### src/rtl/mem_access_unit.sv
// mem_access_unit: bridges controller load/store requests to a word-only,
// little-endian memory. Sub-word stores are read-modify-write, loads are
// extended, misaligned requests are rejected without touching memory.
//
// state | meaning
// IDLE  | waiting for req; latches the request on acceptance
// RD    | mem_mrd high; read word captured on the edge leaving RD
// WR    | mem_mwr high; merged word written on the edge leaving WR
// DONE  | done pulse; err qualifies it for rejected requests
module mem_access_unit #(
    parameter int unsigned ADDR_W      = 32,
    parameter bit          ALIGN_CHECK = 1'b1
) (
    input  logic              clk_i,
    input  logic              rst_n_i,
    input  logic              req_i,
    input  logic              we_i,
    input  logic [1:0]        size_i,
    input  logic              sign_ext_i,
    input  logic [ADDR_W-1:0] addr_i,
    input  logic [31:0]       wdata_i,
    output logic              busy_o,
    output logic              done_o,
    output logic              err_o,
    output logic [31:0]       rdata_o,
    output logic [ADDR_W-1:0] mem_adr_o,
    output logic [31:0]       mem_d_in_o,
    output logic              mem_mrd_o,
    output logic              mem_mwr_o,
    input  logic [31:0]       mem_d_out_i
);

    typedef enum logic [1:0] {S_IDLE, S_RD, S_WR, S_DONE} state_t;

    localparam logic [1:0] SZ_BYTE = 2'b00;
    localparam logic [1:0] SZ_HALF = 2'b01;
    localparam logic [1:0] SZ_WORD = 2'b10;
    localparam logic [1:0] SZ_RSVD = 2'b11;

    state_t              state_q, state_d;
    logic [ADDR_W-1:0]   addr_q, addr_d;
    logic                we_q, we_d;
    logic [1:0]          size_q, size_d;
    logic                sign_q, sign_d;
    logic [31:0]         wdata_q, wdata_d;
    logic                err_q, err_d;
    logic [31:0]         merge_q, merge_d;
    logic [31:0]         rdata_q, rdata_d;

    logic                misalign;
    logic [1:0]          lane;
    logic [31:0]         rd_shift;
    logic [15:0]         rd_half;
    logic [31:0]         load_ext;
    logic [31:0]         merged;

    // State and latched request registers, synchronous active-low reset
    always_ff @(posedge clk_i) begin
        if (!rst_n_i) begin
            state_q <= S_IDLE;
            addr_q  <= '0;
            we_q    <= 1'b0;
            size_q  <= 2'b00;
            sign_q  <= 1'b0;
            wdata_q <= '0;
            err_q   <= 1'b0;
            merge_q <= '0;
            rdata_q <= '0;
        end else begin
            state_q <= state_d;
            addr_q  <= addr_d;
            we_q    <= we_d;
            size_q  <= size_d;
            sign_q  <= sign_d;
            wdata_q <= wdata_d;
            err_q   <= err_d;
            merge_q <= merge_d;
            rdata_q <= rdata_d;
        end
    end

    // Alignment check on the incoming request; reserved size always rejects
    always_comb begin
        misalign = (size_i == SZ_RSVD);
        if (ALIGN_CHECK) begin
            if (size_i == SZ_HALF && addr_i[0])
                misalign = 1'b1;
            if (size_i == SZ_WORD && addr_i[1:0] != 2'b00)
                misalign = 1'b1;
        end
    end

    // Effective lane; without the check, half/word lane bits are dropped
    always_comb begin
        lane = addr_q[1:0];
        if (!ALIGN_CHECK) begin
            if (size_q == SZ_HALF) lane[0] = 1'b0;
            if (size_q == SZ_WORD) lane    = 2'b00;
        end
    end

    // Load extraction and extension from the combinational memory read
    always_comb begin
        rd_shift = mem_d_out_i >> {lane, 3'b000};
        rd_half  = lane[1] ? mem_d_out_i[31:16] : mem_d_out_i[15:0];
        case (size_q)
            SZ_BYTE: load_ext = {{24{sign_q & rd_shift[7]}}, rd_shift[7:0]};
            SZ_HALF: load_ext = {{16{sign_q & rd_half[15]}}, rd_half};
            default: load_ext = mem_d_out_i;
        endcase
    end

    // Store word: replace only the addressed lanes of the read-back word
    always_comb begin
        merged = merge_q;
        case (size_q)
            SZ_BYTE: merged[{lane, 3'b000} +: 8]        = wdata_q[7:0];
            SZ_HALF: merged[{lane[1], 4'b0000} +: 16]   = wdata_q[15:0];
            default: merged                              = wdata_q;
        endcase
    end

    // Next-state logic and request/result capture
    always_comb begin
        state_d = state_q;
        addr_d  = addr_q;
        we_d    = we_q;
        size_d  = size_q;
        sign_d  = sign_q;
        wdata_d = wdata_q;
        err_d   = err_q;
        merge_d = merge_q;
        rdata_d = rdata_q;
        case (state_q)
            S_IDLE: begin
                if (req_i) begin
                    addr_d  = addr_i;
                    we_d    = we_i;
                    size_d  = size_i;
                    sign_d  = sign_ext_i;
                    wdata_d = wdata_i;
                    err_d   = misalign;
                    if (misalign)
                        state_d = S_DONE;
                    else if (we_i && size_i == SZ_WORD)
                        state_d = S_WR;
                    else
                        state_d = S_RD;
                end
            end
            S_RD: begin
                if (we_q) begin
                    merge_d = mem_d_out_i;
                    state_d = S_WR;
                end else begin
                    rdata_d = load_ext;
                    state_d = S_DONE;
                end
            end
            S_WR:    state_d = S_DONE;
            default: state_d = S_IDLE;
        endcase
    end

    // Status and memory-side outputs decoded from the state register only
    always_comb begin
        busy_o     = (state_q != S_IDLE);
        done_o     = (state_q == S_DONE);
        err_o      = (state_q == S_DONE) && err_q;
        rdata_o    = rdata_q;
        mem_adr_o  = '0;
        mem_d_in_o = '0;
        mem_mrd_o  = 1'b0;
        mem_mwr_o  = 1'b0;
        case (state_q)
            S_RD: begin
                mem_mrd_o = 1'b1;
                mem_adr_o = {addr_q[ADDR_W-1:2], 2'b00};
            end
            S_WR: begin
                mem_mwr_o  = 1'b1;
                mem_adr_o  = {addr_q[ADDR_W-1:2], 2'b00};
                mem_d_in_o = merged;
            end
            default: ;
        endcase
    end

endmodule

### config.mk
export PLATFORM = ihp-sg13g2
export DESIGN_NAME = mem_access_unit
export DESIGN_NICKNAME = d
export VERILOG_FILES = /design/src/rtl/mem_access_unit.sv
export SDC_FILE = /design/constraint.sdc
export NUM_CORES = 1
export LEC_CHECK = 0
export ABC_AREA = 1
export BUFFER_PORTS_ARGS = -buffer_cell sg13g2_buf_1
export CAP_MARGIN = 40
export CORE_AREA = 35 35 195 198
export DETAILED_ROUTE_END_ITERATION = 10
export DIE_AREA = 0 0 230 233
export GPL_TIMING_DRIVEN = 0
export PLACE_DENSITY = 0.77
export SLEW_MARGIN = 20
export SYNTH_ARGS = -nofsm -noshare
export SYNTH_HDL_FRONTEND = slang
export SYNTH_SLANG_ARGS = --single-unit
export TNS_END_PERCENT = 100
### constraint.sdc
create_clock -name clk_i -period 1.45 [get_ports clk_i]
set_input_delay 0.145 -clock clk_i [delete_from_list [all_inputs] [get_ports clk_i]]
set_output_delay 0.145 -clock clk_i [all_outputs]
set_load 0.01 [all_outputs]
==> metrics.md, run 1 <==
| Metric | Value |
|---|---|
| Reg2reg end | rdata_o[17] |
| CTS tree | built |
| Tmin final | 1.67 ns |
| Num CTS Buffers | 49 |
| R2R setup slack | -0.02 ns |
| Crit path max fanout | 7 |
| CP endpoint | mem_d_in_o[13] |
| Post-synth top cells | 172 x a21oi_1, 161 x o21ai_1, 135 x dfrbpq_1 |
| Core Footprint | 25400 µm² |
| RSZ-0062 raised after global routing | true |
| Routed length on Metal2 | around 22 mm |
| # DRC | 0 |
| Post-DP HPWL | 34.0 mm |
| RD Place Congestion | 0.567 |
| Slew margin rel. | 0.892 |
| Share of cells above drive strength 1 | 0.163 |
| Drt wl/cell | 32.4 µm |
| Die X | 230 µm |
| Worst hold stages | 3 |
| Syn Inst Count | 911 |
| Post-DR vias/cell | between 6 and 7 |
| Fmax | roughly 600 MHz |
| VDD IR max | 9.26 mV |
| Worst path top cell family by delay | simple AND/OR/NAND/NOR gates |
| Final WS setup | -0.215 ns |
| Synth area leaders | dfrbpq_1 51%, a21oi_1 12%, o21ai_1 11% |
| Inst Count DP | 1314 |
| Crit path arrival time | 1.52 ns |
| Initial core utilization | 0.515 |
| Fillcell total | 949 |
| Area grow syn2layout | 54.4% |
| Max-fanout violation count | 1 |
| Hold crit path type | in -> reg |
| Most used cell, CP | nand2_2 |
| Total power draw | 13.2 mW |
| Cell taking the most area after synthesis | dfrbpq_1 |
| All-Layer GR Usage | 0.108 |
| Fin util | 0.795 |
| H-tree depth | 5 |
| Final ANT Viol Nets | 0 |
| Initial antenna violation count | 0 |
| I/O Buffers | ~200 |
| DR iter-0 viols | 876 |
| Tap cells | 0 |
| Die H | 233 µm |
| Placed inst area | 16000 µm² |
| Min Hold Slack | 0.0195 ns |
| Clock Skew | 0.0111 ns |
| Most common cell in the synthesized netlist | a21oi_1 |
| Io pins | 204 |
| Most used DFF post-synth | dfrbpq_1 |
| First-pass GRT wire length | 64.5 mm |
| FF-to-FF path depth | 11 |
| Total number of yosys warnings | 1 |
| Status | finished with violations |
| Avg Cell Area, Syn | 14.3 µm² |
| Register bit total from synthesis | 135 |
| Setup TNS | -3.94 ns |
| Failing checks | fanout limit, setup timing |
| Reg clk slew, reported paths | 0.03 ns |
| Slowest-stage cell, CP | nor2_1 |
| Worst-Skew Late Latency | 0.37 ns |
| Largest net degree at the start of global routing | 17 |
| Final Non-Filler Cells | ~1.5k |
| Crit-path cells | inv_2, nand2_2, nand2_2, nor2_1, nand2_1, a21oi_2, buf_2 |
| Post-layout net count | 1597 |
| Metal4 WL | about 5.6 mm |
| Remaining Overflow, GRT | 0 |
| Startpoint types | register |
| Clock Path Buffers | 3 |
| # clock sinks | 135 |
| Worst slew pin tran | around 0.27 ns |
| Routed wl Metal3 | ~20 mm |
| Ant. Diodes | 0 |
| Setup CP Type | reg -> out |
| Vias | 9104 |
| CTS root buffer | buf_8 |
| Num rows | 42 |
| Final Cycle Share | 1.15 |
| Post-Place Worst Slack | -0.235 ns |
| Netlist cell types | 26 |
| # setup viols final | 35 |
| Pwr Density | 653 nW/µm² |
| Total wire length | 48.5 mm |
| Design Area, Final | roughly 20000 µm² |
| Bufs and invs on worst path | 2 |
| Final Hold Fails | 0 |
| Post-synthesis sequential area ratio | 0.506 |
| CP Depth | 7 |
| Worst setup path startpoint | addr_q[1] |
| CP peak stage delay | 0.24 ns |
| Leak pwr | 515 nW |
| # Max-Cap Violations | 0 |
| Drt pass-1 iters | 5 |
| CP required | ~1.3 ns |
| Fin. max-slew vios | 0 |
| Critical path endpoint category | output port |
| Die area | 53600 µm² |
| Vias in the first global route | 8565 |
| Syn Std Cell Area | ~13000 µm² |
| Yosys top cell area share | 0.506 |
| R2r startpoint | addr_q[1] |
-- cells by family after synthesis --
| logic type | synth area share |
|---|---|
| other | 0.00111 |
| AOI/OAI and AO/OA | 0.260 |
| DFF | 0.506 |
| and+or+nand+nor | 0.127 |
| buffers and inverters | 0.105 |
-- report_power, final --
| part | internal (mW) | switching, mW | total, mW |
|---|---|---|---|
| Clock | 3.28 | 1.44 | 4.72 |
| Combinational | 1.09 | 1.50 | 2.59 |
| Sequential | 5.66 | 0.193 | 5.85 |
-- per-layer routing --
layer / GRT usage / up-vias / part of all wire
Metal5: 0 / - / 0.0060
Metal4: 0.0109 / 32 / 0.12
Metal2: 0.260 / 4188 / 0.46
Metal1: - / 4168 / -
Metal3: 0.171 / 716 / 0.42
-- flip-flops by register name, summed over array words and instances (netlist names) --
register / cells
size_q: 2
state_q: 2
merge_q: 32
wdata_q: 32
err_q: 1
sign_q: 1
rdata_o: 32
addr_q: 32
we_q: 1
-- timing repair --
action                                  CTS  global route
pin swaps                                18            30
hold endpoints to repair                 83             0
hold buffers                             83             0
resized for setup                       122            88
setup buffers                            27            23
endpoints found under the setup margin   70            99
-- worst min-delay path: cells and delay by family --
family / cells / cell delay, ns
AOI/OAI and AO/OA: 1 / 0.06
buffers and inverters: 2 / 0.14
-- worst min path at each step --
stage                               from          to
after floorplan           mem_d_out_i[7]  merge_q[7]
after global placement        addr_q[16]  addr_q[16]
after detailed placement      addr_q[21]  addr_q[21]
after CTS                 mem_d_out_i[9]  rdata_o[1]
after global routing      mem_d_out_i[9]  rdata_o[1]
final                     mem_d_out_i[7]  merge_q[7]
-- area by class of cell --
type / instances / area (µm²) / share of cell area
clock inverter: 7 / 38.1 / 0.00189
sequential: 135 / 6620 / 0.328
multi-input combinational: 570 / 5260 / 0.261
clock buffer: 49 / 1500 / 0.0746
buffer: 64 / 684 / 0.0339
timing repair buffer: 399 / 4280 / 0.212
tie: 137 / 994 / 0.0493
inverter: 138 / 787 / 0.0390
-- cell usage in the layout (no fill, tap or decap) --
master | netlist | final
nor2b_2 | 10 | 10
tiehi | 1 | 135
and3_1 | 1 | 1
a221oi_1 | 6 | 6
buf_8 | 6 | 57
tielo | 1 | 2
dlygate4sd3_1 | 0 | 83
dfrbpq_1 | 135 | 130
inv_4 | 3 | 5
a21oi_1 | 172 | 152
nand2_1 | 55 | 44
buf_1 | 53 | 265
nor2b_1 | 8 | 8
nand2_2 | 4 | 15
a21oi_2 | 1 | 21
nor2_1 | 87 | 73
o21ai_1 | 161 | 161
nor3_1 | 26 | 26
nand2b_1 | 2 | 2
nor3_2 | 1 | 1
buf_2 | 5 | 77
dfrbpq_2 | 0 | 5
inv_2 | 5 | 5
a22oi_1 | 25 | 25
nand3_1 | 6 | 6
buf_16 | 0 | 23
buf_4 | 2 | 7
inv_1 | 130 | 135
nor2_2 | 5 | 19
(Power assumes the default switching activity.)
==> run 2: changes to the inputs <==
ABC_AREA = not set   (was 1)
CORE_AREA = 18 18 181 184   (was 35 35 195 198)
DIE_AREA = 0 0 199 202   (was 0 0 230 233)
PLACE_DENSITY = 0.76   (was 0.77)
==> metrics.md, run 2 <==
| Metric | Value |
|---|---|
| Status | finished with violations (unchanged) |
| Failing checks | fanout limit, setup timing (unchanged) |
| Total wire length | 39.6 mm (was 48.5 mm) |
| Reg clk slew, reported paths | 0.03 ns (about the same) |
| Share of cells above drive strength 1 | 0.189 (was 0.163) |
| # setup viols final | 25 (was 35) |
| RD Place Congestion | 0.559 (was 0.567) |
| Ant. Diodes | 0 (unchanged) |
| R2R setup slack | 0 ns (was -0.02 ns) |
| Io pins | 204 (unchanged) |
| Initial antenna violation count | 0 (unchanged) |
| Final Cycle Share | 1.05 (was 1.15) |
| Die X | 199 µm (was 230 µm) |
| Crit path arrival time | 1.37 ns (was 1.52 ns) |
| Max-fanout violation count | 1 (unchanged) |
| Die H | 202 µm (was 233 µm) |
| Drt pass-1 iters | 5 (unchanged) |
| Sw frac | 0.200 (was 0.238) |
| Core Footprint | 26400 µm² (was 25400 µm²) |
| FF-to-FF path depth | 15 (was 11) |
| All-Layer GR Usage | 0.126 (was 0.108) |
| Tmin final | 1.52 ns (was 1.67 ns) |
| Syn Std Cell Area | 13600 µm² (was 13100 µm²) |
| Total number of yosys warnings | 1 (unchanged) |
| First-pass GRT wire length | 56.8 mm (was 64.5 mm) |
| Initial core utilization | 0.516 (was 0.515) |
| Num rows | 43 (was 42) |
| Yosys top cell area share | 0.485 (was 0.506) |
| CTS root buffer | buf_8 (unchanged) |
| DR iter-0 viols | 560 (was 876) |
| Avg Cell Area, Syn | 16.7 µm² (was 14.3 µm²) |
| Slew margin rel. | 0.862 (was 0.892) |
| # Max-Cap Violations | 0 (unchanged) |
| Netlist cell types | 32 (was 26) |
| Post-Place Worst Slack | -0.132 ns (was -0.235 ns) |
| Post-synthesis sequential area ratio | 0.485 (was 0.506) |
| Most frequent cells in the layout | 248 x buf_1, 135 x tiehi, 129 x dfrbpq_1 (was 265 x buf_1, 161 x o21ai_1, 152 x a21oi_1) |
| Worst-Skew Late Latency | 0.37 ns (about the same) |
| Num CTS Buffers | 49 (unchanged) |
| Critical path endpoint category | output port (unchanged) |
| VDD IR max | 12.3 mV (was 9.26 mV) |
| Largest net degree at the start of global routing | 17 (unchanged) |
| Fmax | 660 MHz (was 601 MHz) |
| Min Hold Slack | 0.0210 ns (was 0.0195 ns) |
| Clock Path Buffers | 3 (unchanged) |
| CP required | 1.31 ns (about the same) |
| CTS tree | built (unchanged) |
| Setup TNS | -0.792 ns (was -3.94 ns) |
| Clock Skew | 0.00666 ns (was 0.0111 ns) |
| Hold crit path type | in -> reg (unchanged) |
| Tap cells | 0 (unchanged) |
| Area grow syn2layout | 44.4% (was 54.4%) |
| Final ANT Viol Nets | 0 (unchanged) |
| Vias | 7788 (was 9104) |
| Cell taking the most area after synthesis | dfrbpq_1 (unchanged) |
| Final Non-Filler Cells | 1330 (was 1499) |
| Worst slew pin tran | 0.347 ns (was 0.271 ns) |
| Syn Inst Count | 817 (was 911) |
| RSZ-0062 raised after global routing | true (unchanged) |
| Startpoint types | register (unchanged) |
| H-tree depth | 5 (unchanged) |
| Crit path max fanout | 8 (was 7) |
| I/O Buffers | 200 (was 201) |
| Inst Count DP | 1213 (was 1314) |
| Final WS setup | -0.0661 ns (was -0.215 ns) |
| Post-layout net count | 1428 (was 1597) |
| P_int | 9.56 mW (was 10.0 mW) |
| Die area | 40200 µm² (was 53600 µm²) |
| Post-synth top cells | 135 x dfrbpq_1, 101 x and2_1, 92 x nand2_1 (was 172 x a21oi_1, 161 x o21ai_1, 135 x dfrbpq_1) |
| Post-DP HPWL | 29.4 mm (was 34.0 mm) |
| Commonest non-fill, non-tap cell in the layout | buf_1 (unchanged) |
| Pwr Density | 607 nW/µm² (was 653 nW/µm²) |
| Register bit total from synthesis | 135 (unchanged) |
| Remaining Overflow, GRT | 0 (unchanged) |
| Flop pwr share | 0.461 (was 0.444) |
| Placed inst area | 16500 µm² (was 16000 µm²) |
| Synth area leaders | dfrbpq_1 48%, mux2_1 12%, and2_1 6.7% (was dfrbpq_1 51%, a21oi_1 12%, o21ai_1 11%) |
| # clock sinks | 135 (unchanged) |
| Post-DR vias/cell | 5.86 (was 6.07) |
| # DRC | 0 (unchanged) |
| Routed wl Metal3 | 17.3 mm (was 20.3 mm) |
| Metal4 WL | 3.11 mm (was 5.65 mm) |
| Fin util | 0.745 (was 0.795) |
| Clk pwr share | 0.392 (was 0.359) |
| P_sw | 2.39 mW (was 3.13 mW) |
| Leak pwr | 587 nW (was 515 nW) |
| Design Area, Final | 19700 µm² (was 20200 µm²) |
| Worst hold stages | 3 (unchanged) |
| Total power draw | 12.0 mW (was 13.2 mW) |
| Most used DFF post-synth | dfrbpq_1 (unchanged) |
| Comb pwr share | 0.146 (was 0.197) |
| Drt wl/cell | 29.8 µm (was 32.4 µm) |
| Final Hold Fails | 0 (unchanged) |
| Setup CP Type | reg -> out (unchanged) |
| Most common cell in the synthesized netlist | dfrbpq_1 (was a21oi_1) |
| Routed length on Metal2 | 19.2 mm (was 22.3 mm) |
| Fin. max-slew vios | 0 (unchanged) |
| Vias in the first global route | 7643 (was 8565) |
-- run 2: critical path: stages (launching register included) --
cell and delay [ns]:
dfrbpq_2 0.19, buf_8 0.08, nor2b_2 0.09, buf_2 0.09, buf_8 0.09, o21ai_1 0.15, a21o_1 0.15, a21oi_2 0.07
buf_8 0.09
-- run 2: power groups by stage --
stage	clock (mW)	combinational, mW	sequential, mW
floorplan	0	0.844	5.52
detailed placement	0	1.32	5.55
global route	4.89	1.87	5.53
global placement	0	1.23	5.54
CTS	4.69	1.56	5.51
finish	4.69	1.75	5.52
-- run 2: kinds of logic after synthesis --
| logic type | count (synthesis) | share of synthesized area |
|---|---|---|
| AND/OR/NAND/NOR | 314 | 0.204 |
| AO/OA/AOI/OAI | 189 | 0.137 |
| buffers and inverters | 89 | 0.0565 |
| other | 2 | 0.00106 |
| multiplexers | 88 | 0.117 |
| flip-flops | 135 | 0.485 |
-- run 2: final timing paths --
kind,startpoint,end
hold / removal,mem_d_out_i[21],rdata_o[21]
hold reg to reg,merge_q[4],merge_q[4]
setup reg to reg,addr_q[1],rdata_o[7]
setup / recovery,addr_q[0],mem_d_in_o[19]
-- run 2: area by class of cell --
cell class	instances	area (µm²)
Buffer	68	849
Clock buffer	49	1500
Clock inverter	7	38.1
Fill cell	1140	6740
Inverter	17	112
Multi-Input combinational cell	591	6420
Sequential cell	135	6620
Tie cell	137	994
Timing Repair Buffer	326	3160
-- run 2: metal layers --
layer	vias up	share of wire	GRT usage
Metal1	3806	-	-
Metal2	3521	0.48	0.307
Metal3	448	0.44	0.201
Metal4	13	0.078	0.00699
Metal5	-	0.0010	0
-- run 2: what timing repair did --
action | in CTS | in global routing
hold buffers | 9 | 0
setup buffers | 38 | 19
pin swaps | 53 | 36
resized for setup | 161 | 57
endpoints found under the setup margin | 81 | 86
hold endpoints to repair | 10 | 0
==> run 3: changes to the inputs <==
SETUP_SLACK_MARGIN = 0.2   (was not set)
==> metrics.md, run 3 (synthesis gave the netlist of run 2 again) <==
| Metric | Value |
|---|---|
| Most frequent cells in the layout | 219 x buf_1, 135 x tiehi, 130 x dfrbpq_1 (was 248 x buf_1, 135 x tiehi, 129 x dfrbpq_1) |
| Placed inst area | 16500 µm² (unchanged) |
| Pwr Density | 598 nW/µm² (was 607 nW/µm²) |
| Design Area, Final | 20800 µm² (was 19700 µm²) |
| Initial core utilization | 0.516 (unchanged) |
| Worst hold stages | 3 (unchanged) |
| First-pass GRT wire length | 58.4 mm (was 56.8 mm) |
| VDD IR max | 8.68 mV (was 12.3 mV) |
| CP required | 1.31 ns (about the same) |
| Ant. Diodes | 0 (unchanged) |
| Fillcell total | 976 (was 1140) |
| Setup CP Type | reg -> out (unchanged) |
| Routed wl Metal3 | 19.5 mm (was 17.3 mm) |
| Reg2reg end | rdata_o[7] (unchanged) |
| Vias | 8806 (was 7788) |
| Slew margin rel. | 0.895 (was 0.862) |
| Area grow syn2layout | 52.7% (was 44.4%) |
| Status | finished with violations (unchanged) |
| Max-fanout violation count | 1 (unchanged) |
| WHS Endpoint | rdata_o[16] (was rdata_o[21]) |
| Worst slew pin tran | 0.263 ns (was 0.347 ns) |
| Leak pwr | 567 nW (was 587 nW) |
| Commonest non-fill, non-tap cell in the layout | buf_1 (unchanged) |
| FF/Latch Area | 6620 µm² (about the same) |
| Final WS setup | -0.214 ns (was -0.0661 ns) |
| Metal4 WL | 6.25 mm (was 3.11 mm) |
| Fmax | 601 MHz (was 660 MHz) |
| Drt pass-1 iters | 5 (unchanged) |
| Initial antenna violation count | 0 (unchanged) |
| Share of cells above drive strength 1 | 0.230 (was 0.189) |
| # clock sinks | 135 (unchanged) |
| Crit path max fanout | 8 (unchanged) |
| Die area | 40200 µm² (unchanged) |
| Tap cells | 0 (unchanged) |
| Final Hold Fails | 0 (unchanged) |
| RSZ-0062 raised after global routing | true (unchanged) |
| DR iter-0 viols | 1033 (was 560) |
| Setup TNS | -4.19 ns (was -0.792 ns) |
| I/O Buffers | 200 (unchanged) |
| RD Place Congestion | 0.559 (unchanged) |
| Multi-input gate area | 6460 µm² (was 6420 µm²) |
| Vias in the first global route | 7822 (was 7643) |
| CTS tree | built (unchanged) |
| Largest net degree at the start of global routing | 17 (unchanged) |
| R2r startpoint | size_q[0] (was addr_q[1]) |
| Routed length on Metal2 | 21.2 mm (was 19.2 mm) |
| Io pins | 204 (unchanged) |
| Post-DP HPWL | 29.4 mm (unchanged) |
| Clock Skew | 0.00844 ns (was 0.00666 ns) |
| Failing checks | fanout limit, setup timing (unchanged) |
| FF-to-FF path depth | 17 (was 15) |
| Tmin final | 1.66 ns (was 1.52 ns) |
| Core Footprint | 26400 µm² (unchanged) |
| Num CTS Buffers | 49 (unchanged) |
| Hold crit path type | in -> reg (unchanged) |
| Remaining Overflow, GRT | 0 (unchanged) |
| Drt wl/cell | 34.8 µm (was 29.8 µm) |
| Crit path arrival time | 1.52 ns (was 1.37 ns) |
| H-tree depth | 5 (unchanged) |
| # DRC | 0 (unchanged) |
| Min-delay src | mem_d_out_i[16] (was mem_d_out_i[21]) |
| Die H | 202 µm (unchanged) |
| Fin. max-slew vios | 0 (unchanged) |
| Critical path endpoint category | output port (unchanged) |
| Startpoint types | register (unchanged) |
| All-Layer GR Usage | 0.130 (was 0.126) |
| Clock Path Buffers | 3 (unchanged) |
| Final ANT Viol Nets | 0 (unchanged) |
| Num rows | 43 (unchanged) |
| Post-layout net count | 1453 (was 1428) |
| Die X | 199 µm (unchanged) |
| # Max-Cap Violations | 0 (unchanged) |
| Post-DR vias/cell | 6.50 (was 5.86) |
| R2R setup slack | -0.18 ns (was 0 ns) |
| Reg clk slew, reported paths | 0.03 ns (about the same) |
| Total wire length | 47.1 mm (was 39.6 mm) |
| CTS root buffer | buf_8 (unchanged) |
| Final Cycle Share | 1.15 (was 1.05) |
| # setup viols final | 46 (was 25) |
| Worst-Skew Late Latency | 0.38 ns (was 0.37 ns) |
[run 3: cell types whose count changed in the layout (fill, tap and decap cells not counted), moves of 5 or more]
cell	previous run	this run
buf_2	81	110
buf_1	248	219
buf_16	22	40
buf_4	14	8
a21oi_1	65	60
a21oi_2	30	35
buf_8	69	82
[run 3: what timing repair did]
item / in CTS / in global routing
setup buffers: 44 / 33
endpoints found under the setup margin: 128 / 167
pin swaps: 62 / 48
hold buffers: 9 / 0
hold endpoints to repair: 10 / 0
gates resized for setup: 207 / 119
[run 3: worst max-delay path by stage]
stage,from,to,slack (ns),cells after the start
6_report,addr_q[0],mem_d_in_o[19],-0.21,9
2_1_floorplan,size_q[0],rdata_o[20],0.44,7
3_3_place_gp,size_q[1],mem_d_in_o[30],0.19,6
5_1_grt,addr_q[0],mem_d_in_o[19],-0.31,9
4_1_cts,addr_q[0],mem_d_in_o[25],-0.10,8
3_5_place_dp,state_q[1],rdata_o[25],-0.13,10
[run 3: area by class of cell]
cell class	count	share of cell area
Timing Repair Buffer	347	0.190
Clock inverter	7	0.00183
Tie cell	137	0.0477
Clock buffer	49	0.0722
Multi-Input combinational cell	591	0.310
Buffer	72	0.0542
Sequential cell	135	0.318
Inverter	17	0.00618
[run 3: critical path: stages (launching register included)]
cell and delay [ns]:
dfrbpq_2 0.19, buf_8 0.08, buf_16 0.07, nor2b_2 0.09, buf_2 0.09, buf_8 0.09, o21ai_1 0.17, a21o_1 0.18
a21oi_2 0.08, buf_8 0.09
[run 3: where the power goes]
| part | internal, mW | switching [mW] |
|---|---|---|
| combinational | 1.18 | 1.02 |
| sequential | 5.40 | 0.128 |
| clock | 3.28 | 1.45 |
[run 3: per-layer routing]
| metal | part of all wire | GRT usage | vias to the layer above |
|---|---|---|---|
| Metal1 | - | - | 3866 |
| Metal2 | 0.45 | 0.317 | 4069 |
| Metal3 | 0.41 | 0.204 | 831 |
| Metal5 | 0.0044 | 0 | - |
| Metal4 | 0.13 | 0.00882 | 40 |
[run 3: stage by stage]
step	hold slack (ns)	worst slack, ns	cells	util	power, mW
after global routing	0.00232	-0.306	1355	0.788	12.8
final	0.0264	-0.214	1355	0.788	12.5
after global placement	0.288	0.195	1152	0.608	6.77
after floorplan	0.247	0.443	952	-	6.37
after detailed placement	0.291	-0.132	1213	0.625	6.87
after CTS	0.00388	-0.102	1322	0.742	11.9
